==> src/rtl/gpio_bank.sv <==
// Multi-channel GPIO bank: synchronised inputs, registered outputs, sticky edge status and a
// level interrupt. Define GPIO_BOTH_EDGE_EN to latch falling as well as rising input edges.
module gpio_bank #(
  parameter int unsigned NCH   = 2,
  parameter int unsigned WIDTH = 32,
  localparam int unsigned AW   = $clog2(NCH) + 2
) (
  input  logic                 clk,
  input  logic                 reset,
  input  logic                 we,
  input  logic [AW-1:0]        a,
  input  logic [WIDTH-1:0]     wd,
  output logic [WIDTH-1:0]     rd,
  input  logic [NCH*WIDTH-1:0] gpI,
  output logic [NCH*WIDTH-1:0] gpO,
  output logic                 irq
);

  localparam logic [1:0] ARM_DONE = 2'd2;

  logic [NCH-1:0][WIDTH-1:0] s1_q, in_q, prev_q, prev_d;
  logic [NCH-1:0][WIDTH-1:0] out_q, out_d, ie_q, ie_d, is_q, is_d, edg;
  logic [1:0]                arm_q;
  logic                      armed;
  logic [31:0]               chan;

  generate
    if (NCH > 1) begin : g_chan
      assign chan = 32'(a[AW-1:2]);
    end else begin : g_chan_single
      assign chan = '0;
    end
  endgenerate

  assign armed = (arm_q == ARM_DONE);

  always_comb begin
    prev_d = prev_q;
    out_d  = out_q;
    ie_d   = ie_q;
    is_d   = is_q;
    edg    = '0;
    for (int c = 0; c < NCH; c++) begin
      if (armed) begin
`ifdef GPIO_BOTH_EDGE_EN
        edg[c] = in_q[c] ^ prev_q[c];
`else
        edg[c] = in_q[c] & ~prev_q[c];
`endif
      end
      // While the synchronisers fill, prev tracks the value IN is about to take so that
      // levels present at reset release are not mistaken for edges.
      prev_d[c] = armed ? in_q[c] : s1_q[c];
      if (we && (chan == 32'(c)) && (a[1:0] == 2'd1)) out_d[c] = wd;
      if (we && (chan == 32'(c)) && (a[1:0] == 2'd2)) ie_d[c] = wd;
      if (we && (chan == 32'(c)) && (a[1:0] == 2'd3)) begin
        is_d[c] = (is_q[c] & ~wd) | edg[c];
      end else begin
        is_d[c] = is_q[c] | edg[c];
      end
    end
  end

  always_comb begin
    rd = '0;
    for (int c = 0; c < NCH; c++) begin
      if (chan == 32'(c)) begin
        case (a[1:0])
          2'd0:    rd = in_q[c];
          2'd1:    rd = out_q[c];
          2'd2:    rd = ie_q[c];
          default: rd = is_q[c];
        endcase
      end
    end
  end

  always_comb begin
    irq = 1'b0;
    for (int c = 0; c < NCH; c++) begin
      irq = irq | (|(is_q[c] & ie_q[c]));
    end
  end

  assign gpO = out_q;

  always_ff @(posedge clk or negedge reset) begin
    if (!reset) begin
      s1_q   <= '0;
      in_q   <= '0;
      prev_q <= '0;
      out_q  <= '0;
      ie_q   <= '0;
      is_q   <= '0;
      arm_q  <= '0;
    end else begin
      s1_q   <= gpI;
      in_q   <= s1_q;
      prev_q <= prev_d;
      out_q  <= out_d;
      ie_q   <= ie_d;
      is_q   <= is_d;
      if (!armed) arm_q <= arm_q + 2'd1;
    end
  end

endmodule

==> config.mk <==
export PLATFORM = ihp-sg13g2
export DESIGN_NAME = gpio_bank
export DESIGN_NICKNAME = d
export VERILOG_FILES = /design/src/rtl/gpio_bank.sv
export SDC_FILE = /design/constraint.sdc
export NUM_CORES = 1
export LEC_CHECK = 0
export BUFFER_PORTS_ARGS = -buffer_cell sg13g2_buf_2
export CORE_MARGIN = 20
export CORE_UTILIZATION = 50
export CTS_CLUSTER_DIAMETER = 150
export CTS_CLUSTER_SIZE = 7
export DETAILED_ROUTE_END_ITERATION = 7
export PLACE_DENSITY = 0.7
export SYNTH_ARGS = -nofsm -noshare
export SYNTH_HDL_FRONTEND = slang
export SYNTH_SLANG_ARGS = --single-unit
==> constraint.sdc <==
create_clock -name clk -period 2.6 [get_ports clk]
set_input_delay 0.26 -clock clk [delete_from_list [all_inputs] [get_ports clk]]
set_output_delay 0.26 -clock clk [all_outputs]
set_load 0.05 [all_outputs]
# After elaboration in Yosys (flattened, before gate mapping)
# Index checks and enable logic that the tools add are counted.
[totals] output_inout_bits=97 ff_bits=386
[classes] reduce_logical=12 eq_ne=4 add_sub_neg=1 n_bitwise=14 mux=10
[op_table] cell="2-to-1 mux 32 bit" n=8
[op_table] cell="AND 32 bit" n=6
[op_table] cell="case mux 32 bit (3 select lines)" n=2
[op_table] cell="OR 32 bit" n=4
[op_table] cell="NOT 32 bit" n=3
[op_table] cell="OR reduction 32 bit" n=2
[op_table] cell="zero test 32 bit" n=1
[op_table] cell="logical AND 1 bit" n=8
[op_table] cell="equality test 2 bit (second input constant)" n=3
[op_table] cell="adder 2 x 1 -> 2 bit (second input constant)" n=1
[op_table] cell="equality test 2 x 1 -> 1 bit (second input constant)" n=1
[op_table] cell="zero test 2 bit" n=1
[op_table] cell="OR 1 bit" n=1

# Depth between registers and ports, before layout
# Gate-level depths: netlist (run 1).
[logic_depth] depth_word=5 ltp_mapped=6 ltp_nobuf=4

# Least setup slack after synthesis (run 1)
# Ideal clock, no wire load.
[synth_timing] path_type="input to output" start="input port a[1]" end="output port rd[22]" stages=5 path_slack_ns=1.338 t_arrival_ns=1.002 path_buffers=3 cell_sequence="buf_8 -> buf_8 -> buf_4 -> mux4_1 -> mux2_1"
[synth_via] elab_chain_len=4 word_cells_on_any_way=7
[synth_rtl] item="start, declared" line_no="11" rtl="input logic [AW-1:0] a,"
[synth_rtl] item="equality test 2 bit, or another cell as far along" line_no="68" rtl="case (a[1:0])"
[synth_rtl] item="case mux 32 bit (3 select lines)" line_no="68"
[synth_rtl] item="2-to-1 mux 32 bit" line_no="67" rtl="if (chan == 32'(c)) begin"
[synth_rtl] item="2-to-1 mux 32 bit (*)" line_no="67"
[synth_rtl] item="end, declared" line_no="13" rtl="output logic [WIDTH-1:0] rd,"
# Every way passes the cells marked *; elsewhere a longest branch is shown, timed or not.

# Worst setup path in the final report (run 1)
[layout_timing] start="input port a[0]" end="output port rd[14]"
# Same word-level chain as after synthesis.

==> reports/results.ini, run 1 <==
[logic_synthesis]
ys_ff_latch=386
ys_seq_area_share_pct=65.6
postSynthCellCount=1009
ys_warn_count=1
netlist_area_mm2=0.0288
synth_area_per_cell_um2=28.6
syn-num-nets=1111
synthDistinctLibCells=19
synthTopCellsByArea=dfrbpq_1 66%, mux2_1 14%, mux4_1 8.5%
synthDominantCellAreaShare_pct=65.6
yosys.area.top_type=dfrbpq_1

[sta]
worst_pin_slew_ns=0.619
period_needed_ns=1.84
hold_viol_final=0
skew_ns=0.00657
max_freq_mhz=544
slew_viol_final=0
finalCritPeriodShare_pct=70.7
slew_headroom_pct=75.3
drv_fanout=0
setup_viol=0
grt_setup_unrepaired=no
tns_ns=0

[detailed_routing]
drt_pass1_iterations=4
routed_via_density=6.73
drt-total-wl_um=58200
wl_metal2_um=30400
dr_wl_metal3_um=26800
metal4_wirelength_um=922
drt_iter0_drc=373
wire_per_inst_um=40.6
drcViolationCount=0
num_vias=9662
ant_nets=0

[die]
start_util_pct=51.3
tapCellCount=0
dieArea_mm2=0.0784
coreArea_mm2=0.0561
num_io_pins=199
die_w_um=280
die_height_um=280
placementRows=62

[worst_setup_path]
crit_family=buffers and inverters
ff2ff_setup_slack_ns=1.19
reg2reg_from=arm_q[0]$_DFFE_PN0N_
path_class=primary input to primary output
critPathLaunchType=primary input
required_ns=2.34
cp_slowest_stage_delay_ns=0.34
crit_fanout=8
arrival_ns=1.58
reg2reg_to=prev_q[16]$_DFF_PN0_
cp_num_buf_inv=4
cp-end-kind=primary output
ff2ff_path_depth=5
crit_slowest_cell=buf_1
path_cells=buf_2 -> buf_1 -> buf_1 -> mux4_1 -> mux2_1 -> buf_2

[global_routing]
grt_pass1_wl_um=85400
grt_usage_pct=9.59
grt_max_degree=9
grt_antenna_before_repair=0
first_global_vias=10600
grt_overflow=0

[clock_tree]
hold_buffers=60
numCtsBuffers=65
cts_tree=built
clock_path_buffers=3
ctsResizeCount=0
clkSlewWorstSetupHoldPaths_ns=0.03
htreeDepth=3
postCtsSetupRepairBufs=0
clock_sinks=386
cts_root_buf=buf_8
clock_latency_ns=0.33

[power_and_ir_drop]
p_per_area_mw_per_mm2=457
vdd_ir_drop_max_mv=7.30
p_leak_nw=1650

[finish]
fillerInstances=2526
finalNonFillerCells=1435
final_common_cell=dfrbpq_1
num_antenna_cells=0
final_cell_mix=386 x dfrbpq_1, 224 x mux2_1, 207 x buf_2
drive_above_1_share_pct=19.7
layout-area-overhead-vs-synth_pct=20.5
fin_nets=1537

[worst_hold_path]
whs_path_depth=1
holdCritStartpoint=gpI[55]
whs_endpoint=s1_q[55]$_DFF_PN0_
hold_path_class=primary input to flop

[placement]
numPortBuffers=198
placed_cells=1305
dp_hpwl_um=44800
place_congestion=0.533

[run]
maxCapViolCount=0

[status]
outcome=completed

logic make-up (layout without fill, tap and decap cells):
kind of cell    after synthesis  count (layout)  synth area share, %
compound gates              160             160                 5.23
xor+xnor                      1               1               0.0504
buf+inv                      87             513                 3.68
flops                       386             386                 65.6
mux                         288             288                 22.6
simple gates                 87              87                 2.85
power breakdown:
| part | switching [mW] | internal (mW) |
|---|---|---|
| logic | 0.999 | 0.779 |
| clock network | 1.73 | 3.41 |
| registers | 0.374 | 8.57 |
worst reg2reg max path, stage delays in order, from the launching register on:
cell and delay (ns):
dfrbpq_1 0.20, nand2b_1 0.17, buf_1 0.23, buf_1 0.24, buf_1 0.25, mux2_1 0.21
metrics by stage:
step / power (mW) / cell area, um2 / worst slack [ns] / util (%) / hold WS [ns]
floorplan: 10.0 / 28800 / 1.34 / - / 0.193
global placement: 10.7 / 30900 / 0.807 / 55.0 / 0.195
detailed placement: 10.7 / 30900 / 0.751 / 55.0 / 0.195
CTS: 15.9 / 34700 / 0.752 / 61.8 / 0.00111
global route: 16.3 / 34700 / 0.680 / 61.8 / 0.00663
finish: 15.9 / 34700 / 0.761 / 61.8 / 0.0375
layout make-up:
cell class / count / area [um2] / share of cell area (%)
Multi-Input combinational cell: 536 / 8850 / 25.5
Sequential cell: 386 / 18900 / 54.5
Timing Repair Buffer: 413 / 3970 / 11.4
Clock buffer: 66 / 2800 / 8.06
Inverter: 33 / 185 / 0.533
Clock inverter: 1 / 5.44 / 0.0157
metal layers:
metal	GRT usage, %	part of all wire [%]	up-vias
Metal4	0.0330	1.6	2
Metal2	23.0	52	4603
Metal3	16.0	46	124
Metal1	-	-	4933
Metal5	0	0.0017	-
state kept, by name, summed over array words and instances (netlist names):
name	cells
s1_q	64
arm_q	2
ie_q	64
gpO	64
prev_q	64
is_q	64
in_q	64
how the worst max path moves through the flow:
stage / from / endpoint / cells past startpoint
after global placement: a[0] / rd[11] / 6
after global routing: a[0] / rd[19] / 6
after CTS: a[0] / rd[11] / 6
after floorplan: a[1] / rd[22] / 5
final: a[0] / rd[14] / 6
after detailed placement: a[0] / rd[11] / 6
synthesized netlist by cell type, drive strengths merged:
cell type,count
nand2b,67
nor4,2
dfrbpq,386
nand2,3
a22oi,32
mux2,224
xor2,1
nand4,10
nor2,5
o21ai,128
mux4,64
inv,33
buf,54
(Power assumes the default switching activity.)
==> run 2, diff against run 1 <==
--- a/config.mk
+++ b/config.mk
@@ -5,13 +5,14 @@
 export SDC_FILE = /design/constraint.sdc
 export NUM_CORES = 1
 export LEC_CHECK = 0
+export ABC_AREA = 1
 export BUFFER_PORTS_ARGS = -buffer_cell sg13g2_buf_2
 export CORE_MARGIN = 20
 export CORE_UTILIZATION = 50
 export CTS_CLUSTER_DIAMETER = 150
 export CTS_CLUSTER_SIZE = 7
 export DETAILED_ROUTE_END_ITERATION = 7
-export PLACE_DENSITY = 0.7
+export PLACE_DENSITY = 0.73
 export SYNTH_ARGS = -nofsm -noshare
 export SYNTH_HDL_FRONTEND = slang
 export SYNTH_SLANG_ARGS = --single-unit
==> constraint.sdc (replaced) <==
create_clock -name clk -period 1.6 [get_ports clk]
set_input_delay 0.16 -clock clk [delete_from_list [all_inputs] [get_ports clk]]
set_output_delay 0.16 -clock clk [all_outputs]
set_load 0.05 [all_outputs]
==> run 2 against run 1 <==
Effect of this change:
- synthesized area down 0.45%
- wire length up 11%
- global-route usage up 1.0 points
- register-to-register slack worse by 0.87 ns
- via count up 32%
- clock skew up 0.0050 ns
- largest cell class unchanged
- count of clock-buffer cells in the layout unchanged
- highest routed layer unchanged
- flip-flop and latch count unchanged
- sequential share of layout area down 0.75 points
- non-clock buffer count up 55
- sequential power up 60%
- first-iteration DRC count up 72%
==> reports/results.ini, run 2 <==
[status]
outcome=completed

[power_and_ir_drop]
p_leak_nw=1570  ; -4.8%
vdd_ir_drop_max_mv=20.0  ; +170%
p_per_area_mw_per_mm2=718  ; +57%
finalPower_mw=25.3  ; +59%

[clock_tree]
htreeDepth=3  ; unchanged
clock_latency_ns=0.34  ; about the same
postCtsSetupRepairBufs=0  ; unchanged
clock_path_buffers=3  ; unchanged
clock_sinks=386  ; unchanged
cts_root_buf=buf_8
clkSlewWorstSetupHoldPaths_ns=0.03  ; about the same
numCtsBuffers=65  ; unchanged
cts_tree=built

[detailed_routing]
drt_iter0_drc=641  ; +72%
drt_pass1_iterations=5  ; +1
routed_via_density=6.38  ; -5.3%
num_vias=12800  ; +32%
drt-total-wl_um=64500  ; +11%
drcViolationCount=0  ; unchanged
ant_nets=0  ; unchanged
wire_per_inst_um=32.2  ; -21%

[logic_synthesis]
ys_warn_count=1  ; unchanged
yosysMostFrequentCell=nand2_1
synth_common_cells=392 x nand2_1, 386 x dfrbpq_1, 322 x o21ai_1
postSynthCellCount=1546  ; +53%
synth_area_per_cell_um2=18.6  ; -35%
syn-num-nets=1648  ; +48%
ys.flop_type=dfrbpq_1
netlist_area_mm2=0.0287  ; -0.45%
ys_seq_area_share_pct=65.9  ; +0.30 points
ys_ff_latch=386  ; unchanged
synthTopCellsByArea=dfrbpq_1 66%, o21ai_1 10%, nand2_1 9.9%
yosys.area.top_type=dfrbpq_1
synthDistinctLibCells=24  ; +5
synthDominantCellAreaShare_pct=65.9  ; +0.30 points

[worst_setup_path]
crit_slowest_cell=dfrbpq_1
crit_fanout=3  ; -5
critPathLaunchType=flop
cp_num_buf_inv=2  ; -2
path_class=flop to primary output
path_cells=nand2_1 -> nand2_1 -> inv_1 -> nand2_1 -> nor2_1 -> nand2_1 -> nor2_1 -> nand2_1 -> buf_4
cp_slowest_stage_delay_ns=0.19  ; -0.15 ns
required_ns=1.44  ; -0.90 ns
ff2ff_path_depth=6  ; +1
cp-end-kind=primary output
arrival_ns=1.31  ; -0.27 ns
reg2reg_from=arm_q[1]$_DFFE_PN0N_
crit_top_cell=nand2_1
ff2ff_setup_slack_ns=0.32  ; -0.87 ns
crit_family=simple AND/OR/NAND/NOR gates
reg2reg_to=is_q[54]$_DFF_PN0_

[sta]
max_freq_mhz=681
hold_viol_final=0  ; unchanged
finalCritPeriodShare_pct=91.8
setup_viol=0  ; unchanged
skew_ns=0.0115  ; +0.00497 ns
tns_ns=0  ; unchanged
worst_pin_slew_ns=0.342  ; -0.277 ns
slew_headroom_pct=86.3  ; +11 points
setup_ws_ns=0.132  ; -0.629 ns
hold_ws_ns=0.121  ; +0.0830 ns
slew_viol_final=0  ; unchanged
drv_fanout=0  ; unchanged
period_needed_ns=1.47
grt_setup_unrepaired=no

[worst_hold_path]
hold_path_class=primary input to flop
holdCritStartpoint=wd[26]
whs_path_depth=3  ; +2
whs_endpoint=ie_q[26]$_DFFE_PN0P_

[finish]
multi_input_area_mm2=0.00821  ; -7.2%
seq_area_mm2=0.0189  ; unchanged
fillerInstances=2747  ; +8.7%
finalNonFillerCells=2001  ; +39%
layout-area-overhead-vs-synth_pct=22.7
num_antenna_cells=0  ; unchanged
drive_above_1_share_pct=16.5  ; -3.2 points
final_cell_mix=392 x nand2_1, 386 x dfrbpq_1, 322 x o21ai_1
final_common_cell=nand2_1
fin_nets=2103  ; +37%

[global_routing]
grt_max_degree=9  ; unchanged
first_global_vias=13100  ; +23%
grt_antenna_before_repair=0  ; unchanged
grt_usage_pct=10.6  ; +1.0 points
gr-usage-metal4_pct=0.00551  ; -0.027 points
grt_pass1_wl_um=96200  ; +13%
grt_overflow=0  ; unchanged
metal3_usage_pct=17.7  ; +1.7 points
grt.busiest_layer=Metal2
use_metal2_pct=25.6  ; +2.6 points

[placement]
place_ws_ns=0.119  ; -0.632 ns
dp_hpwl_um=49200  ; +9.8%
placed_cells=1870  ; +43%
numPortBuffers=198  ; unchanged
place_congestion=0.513  ; -3.6%

[die]
num_io_pins=199  ; unchanged
tapCellCount=0  ; unchanged
dieArea_mm2=0.0781  ; -0.39%
placementRows=62  ; unchanged
die_w_um=280  ; -0.19%
coreArea_mm2=0.0560  ; -0.20%
die_height_um=280  ; -0.19%
start_util_pct=51.2  ; -0.13 points

[run]
maxCapViolCount=0  ; unchanged

## run 2: metrics by stage
stage / cell area [um2] / utilization (%)
after detailed placement: 31300 / 55.9
final: 35200 / 62.8
after global routing: 35200 / 62.8
after floorplan: 28700 / -
after global placement: 31300 / 55.9
after CTS: 35200 / 62.8
## run 2: worst max path at each step
stage	start	slack [ns]	endpoint	depth (start not counted)
finish	ie_q[8]$_DFFE_PN0P_	0.13	irq	9
detailed placement	a[0]	0.12	rd[5]	8
floorplan	a[0]	0.48	rd[23]	7
global route	ie_q[62]$_DFFE_PN0P_	0.01	irq	8
CTS	is_q[8]$_DFF_PN0_	0.08	irq	9
global placement	a[1]	0.16	rd[0]	9
## run 2: worst reg2reg max path: stages (launching register included)
cell and delay (ns):
dfrbpq_1 0.20, nor2b_1 0.15, buf_1 0.19, buf_1 0.18
buf_1 0.18, nand2_1 0.12, o21ai_1 0.13
## run 2: kinds of logic (layout without fill, tap and decap cells)
| group | Yosys count | in the layout | share of synthesized area [%] |
|---|---|---|---|
| simple gates | 535 | 535 | 14.6 |
| flops | 386 | 386 | 65.9 |
| compound gates | 426 | 426 | 14.0 |
| buf+inv | 198 | 653 | 5.47 |
| xor+xnor | 1 | 1 | 0.0506 |
## run 2: metal layers
layer | routed length [um] | part of all wire [%]
Metal2 | 32200 | 50
Metal3 | 30300 | 47
Metal4 | 2010 | 3.1
Metal5 | 8 | 0.012
## run 2: timing repair
action	CTS	global route
endpoints found under the hold margin	64	0
gates resized for setup	0	1
hold buffers	64	0
setup endpoints to repair	0	1
## run 2: power breakdown
part / internal (mW) / total [mW] / switching, mW
clock network: 5.55 / 8.37 / 2.82
logic: 0.890 / 2.63 / 1.74
registers: 13.8 / 14.3 / 0.461
## run 2: layout make-up
class	instances	share of cell area, %
Multi-Input combinational cell	962	23.3
Sequential cell	386	53.7
Clock buffer	66	7.95
Inverter	118	1.85
Timing Repair Buffer	468	13.1
Clock inverter	1	0.0155
==> run 3, diff against run 2 <==
--- a/config.mk
+++ b/config.mk
@@ -12,7 +12,7 @@
 export CTS_CLUSTER_DIAMETER = 150
 export CTS_CLUSTER_SIZE = 7
 export DETAILED_ROUTE_END_ITERATION = 7
-export PLACE_DENSITY = 0.73
+export PLACE_DENSITY = 0.76
 export SYNTH_ARGS = -nofsm -noshare
 export SYNTH_HDL_FRONTEND = slang
 export SYNTH_SLANG_ARGS = --single-unit
==> run 3 against run 2 <==
Effect of this change:
- final cell count increased by 0.75%
- worst hold slack got worse by 0.0031 ns
- power increased by 0.15%
- global-route usage increased by 0.21 points
- utilization increased by 0.14 points
- register-to-register slack about the same
- critical path type is now primary input to primary output
- largest power group unchanged
- highest routed layer unchanged
==> reports/results.ini, run 3 (synthesis results as in run 2) <==
[worst_setup_path]
reg2reg_from=arm_q[1]$_DFFE_PN0N_
path_cells=buf_2 -> inv_1 -> buf_1 -> o21ai_1 -> nor4_1 -> nor2_1 -> buf_2
ff2ff_setup_slack_ns=0.32  ; about the same
cp-end-kind=primary output
crit_slowest_cell=buf_1
path_class=primary input to primary output
critPathLaunchType=primary input
ff2ff_path_depth=6  ; unchanged
cp_slowest_stage_delay_ns=0.27  ; +0.08 ns
required_ns=1.44  ; about the same
reg2reg_to=is_q[43]$_DFF_PN0_
crit_top_cell=buf_2
arrival_ns=1.27  ; -0.04 ns
crit_fanout=8  ; +5

[power_and_ir_drop]
vdd_ir_drop_max_mv=13.5  ; -33%
p_leak_nw=1580  ; +0.50%
finalPower_mw=25.3  ; +0.15%
p_clk_share_pct=33.1  ; about the same
pwr-share-seq_pct=56.4  ; about the same
power.internal_mw=20.3  ; about the same
p_sw_mw=5.05  ; +0.70%
combPwrFrac_pct=10.5  ; about the same
p_per_area_mw_per_mm2=718  ; about the same
swShare_pct=20.0  ; +0.11 points

[clock_tree]
clkSlewWorstSetupHoldPaths_ns=0.02  ; about the same
clock_path_buffers=3  ; unchanged
cts_root_buf=buf_8
clock_latency_ns=0.33  ; about the same
numCtsBuffers=65  ; unchanged
cts_tree=built
htreeDepth=3  ; unchanged
clock_sinks=386  ; unchanged

[die]
die_height_um=280  ; unchanged
die_w_um=280  ; unchanged
coreArea_mm2=0.0560  ; unchanged
tapCellCount=0  ; unchanged
start_util_pct=51.2  ; unchanged
placementRows=62  ; unchanged
num_io_pins=199  ; unchanged
dieArea_mm2=0.0781  ; unchanged

[detailed_routing]
drt_iter0_drc=720  ; +12%
wire_per_inst_um=32.7  ; +1.3%
ant_nets=0  ; unchanged
drt-total-wl_um=65900  ; +2.1%
num_vias=13000  ; +2.0%
routed_via_density=6.46  ; +1.2%
drt_pass1_iterations=4  ; -1
drcViolationCount=0  ; unchanged

[finish]
drive_above_1_share_pct=16.0  ; -0.47 points
final_common_cell=nand2_1
num_antenna_cells=0  ; unchanged
fin_nets=2118  ; +0.71%
layout-area-overhead-vs-synth_pct=23.0
fillerInstances=2707  ; -1.5%
final_cell_mix=391 x nand2_1, 386 x dfrbpq_1, 322 x o21ai_1

[worst_hold_path]
whs_endpoint=gpO[42]$_DFFE_PN0P_
whs_path_depth=3  ; unchanged
holdCritStartpoint=wd[10]
hold_path_class=primary input to flop

[placement]
dp_hpwl_um=49600  ; +0.84%
numPortBuffers=198  ; unchanged
place_congestion=0.519  ; +1.0%

[sta]
slew_headroom_pct=85.3  ; -1.1 points
finalCritPeriodShare_pct=89.2  ; -2.6 points
period_needed_ns=1.43  ; -0.0414 ns
tns_ns=0  ; unchanged
worst_pin_slew_ns=0.369  ; +0.0264 ns
hold_viol_final=0  ; unchanged
slew_viol_final=0  ; unchanged
skew_ns=0.00690  ; -0.00464 ns
max_freq_mhz=701  ; +2.9%
drv_fanout=0  ; unchanged
grt_setup_unrepaired=no
setup_viol=0  ; unchanged

[global_routing]
grt_max_degree=9  ; unchanged
grt_usage_pct=10.8  ; +0.21 points
grt_overflow=0  ; unchanged
grt_pass1_wl_um=98000  ; +2.0%
grt_antenna_before_repair=0  ; unchanged
first_global_vias=13100  ; +0.54%

[status]
outcome=completed

[run]
maxCapViolCount=0  ; unchanged

run 3: power by group through the flow:
| stage | logic, mW | clock network [mW] | registers, mW |
|---|---|---|---|
| floorplan | 1.08 | 0 | 14.7 |
| global placement | 2.47 | 0 | 14.3 |
| detailed placement | 2.53 | 0 | 14.4 |
| CTS | 2.65 | 8.39 | 14.3 |
| global route | 2.86 | 8.73 | 14.4 |
| finish | 2.65 | 8.38 | 14.3 |
run 3: final cells by class:
class	instances	area [um2]	area share, %
Multi-Input combinational cell	962	8220	23.3
Clock buffer	66	2800	7.93
Inverter	118	651	1.85
Sequential cell	386	18900	53.6
Timing Repair Buffer	483	4690	13.3
Clock inverter	1	5.44	0.0154
run 3: per-stage QoR:
step | instances | utilization, % | hold WS, ns | setup slack, ns | instance area [um2]
after floorplan | 1546 | - | 0.192 | 0.482 | 28700
after global placement | 1885 | 56.1 | 0.194 | 0.160 | 31400
after detailed placement | 1885 | 56.1 | 0.195 | 0.113 | 31400
final | 2016 | 63.0 | 0.117 | 0.173 | 35300
after CTS | 2016 | 62.9 | 0.0838 | 0.0768 | 35300
after global routing | 2016 | 63.0 | 0.0811 | 0.0339 | 35300
run 3: layer usage:
metal / vias to the layer above / share of wire [%] / GRT usage [%] / wire [um]
Metal1: 6405 / - / - / -
Metal2: 6146 / 51 / 27.0 / 33500
Metal3: 456 / 45 / 17.2 / 29300
Metal4: 7 / 4.6 / 0.215 / 3030
Metal5: - / 0.080 / 0 / 53
run 3: worst max-delay path by stage:
stage	startpoint	to	cells after the start
5_1_grt	is_q[40]$_DFF_PN0_	irq	9
3_5_place_dp	a[2]	rd[13]	7
6_report	a[2]	rd[13]	7
4_1_cts	is_q[39]$_DFF_PN0_	irq	8
3_3_place_gp	a[2]	rd[13]	7
2_1_floorplan	a[0]	rd[23]	7
run 3: repair_timing:
item                       4_1_cts  5_1_grt
setup buffers                    0        0
hold buffers                    64        0
setup endpoints to repair        0        1
resized for setup                0        3
hold endpoints to repair        64        0
run 3: worst max-delay path, delay by kind of cell:
kind                   cells  cell delay (ns)
buffers and inverters      4             0.70
AOI/OAI and AO/OA          1             0.09
and+or+nand+nor            2             0.30
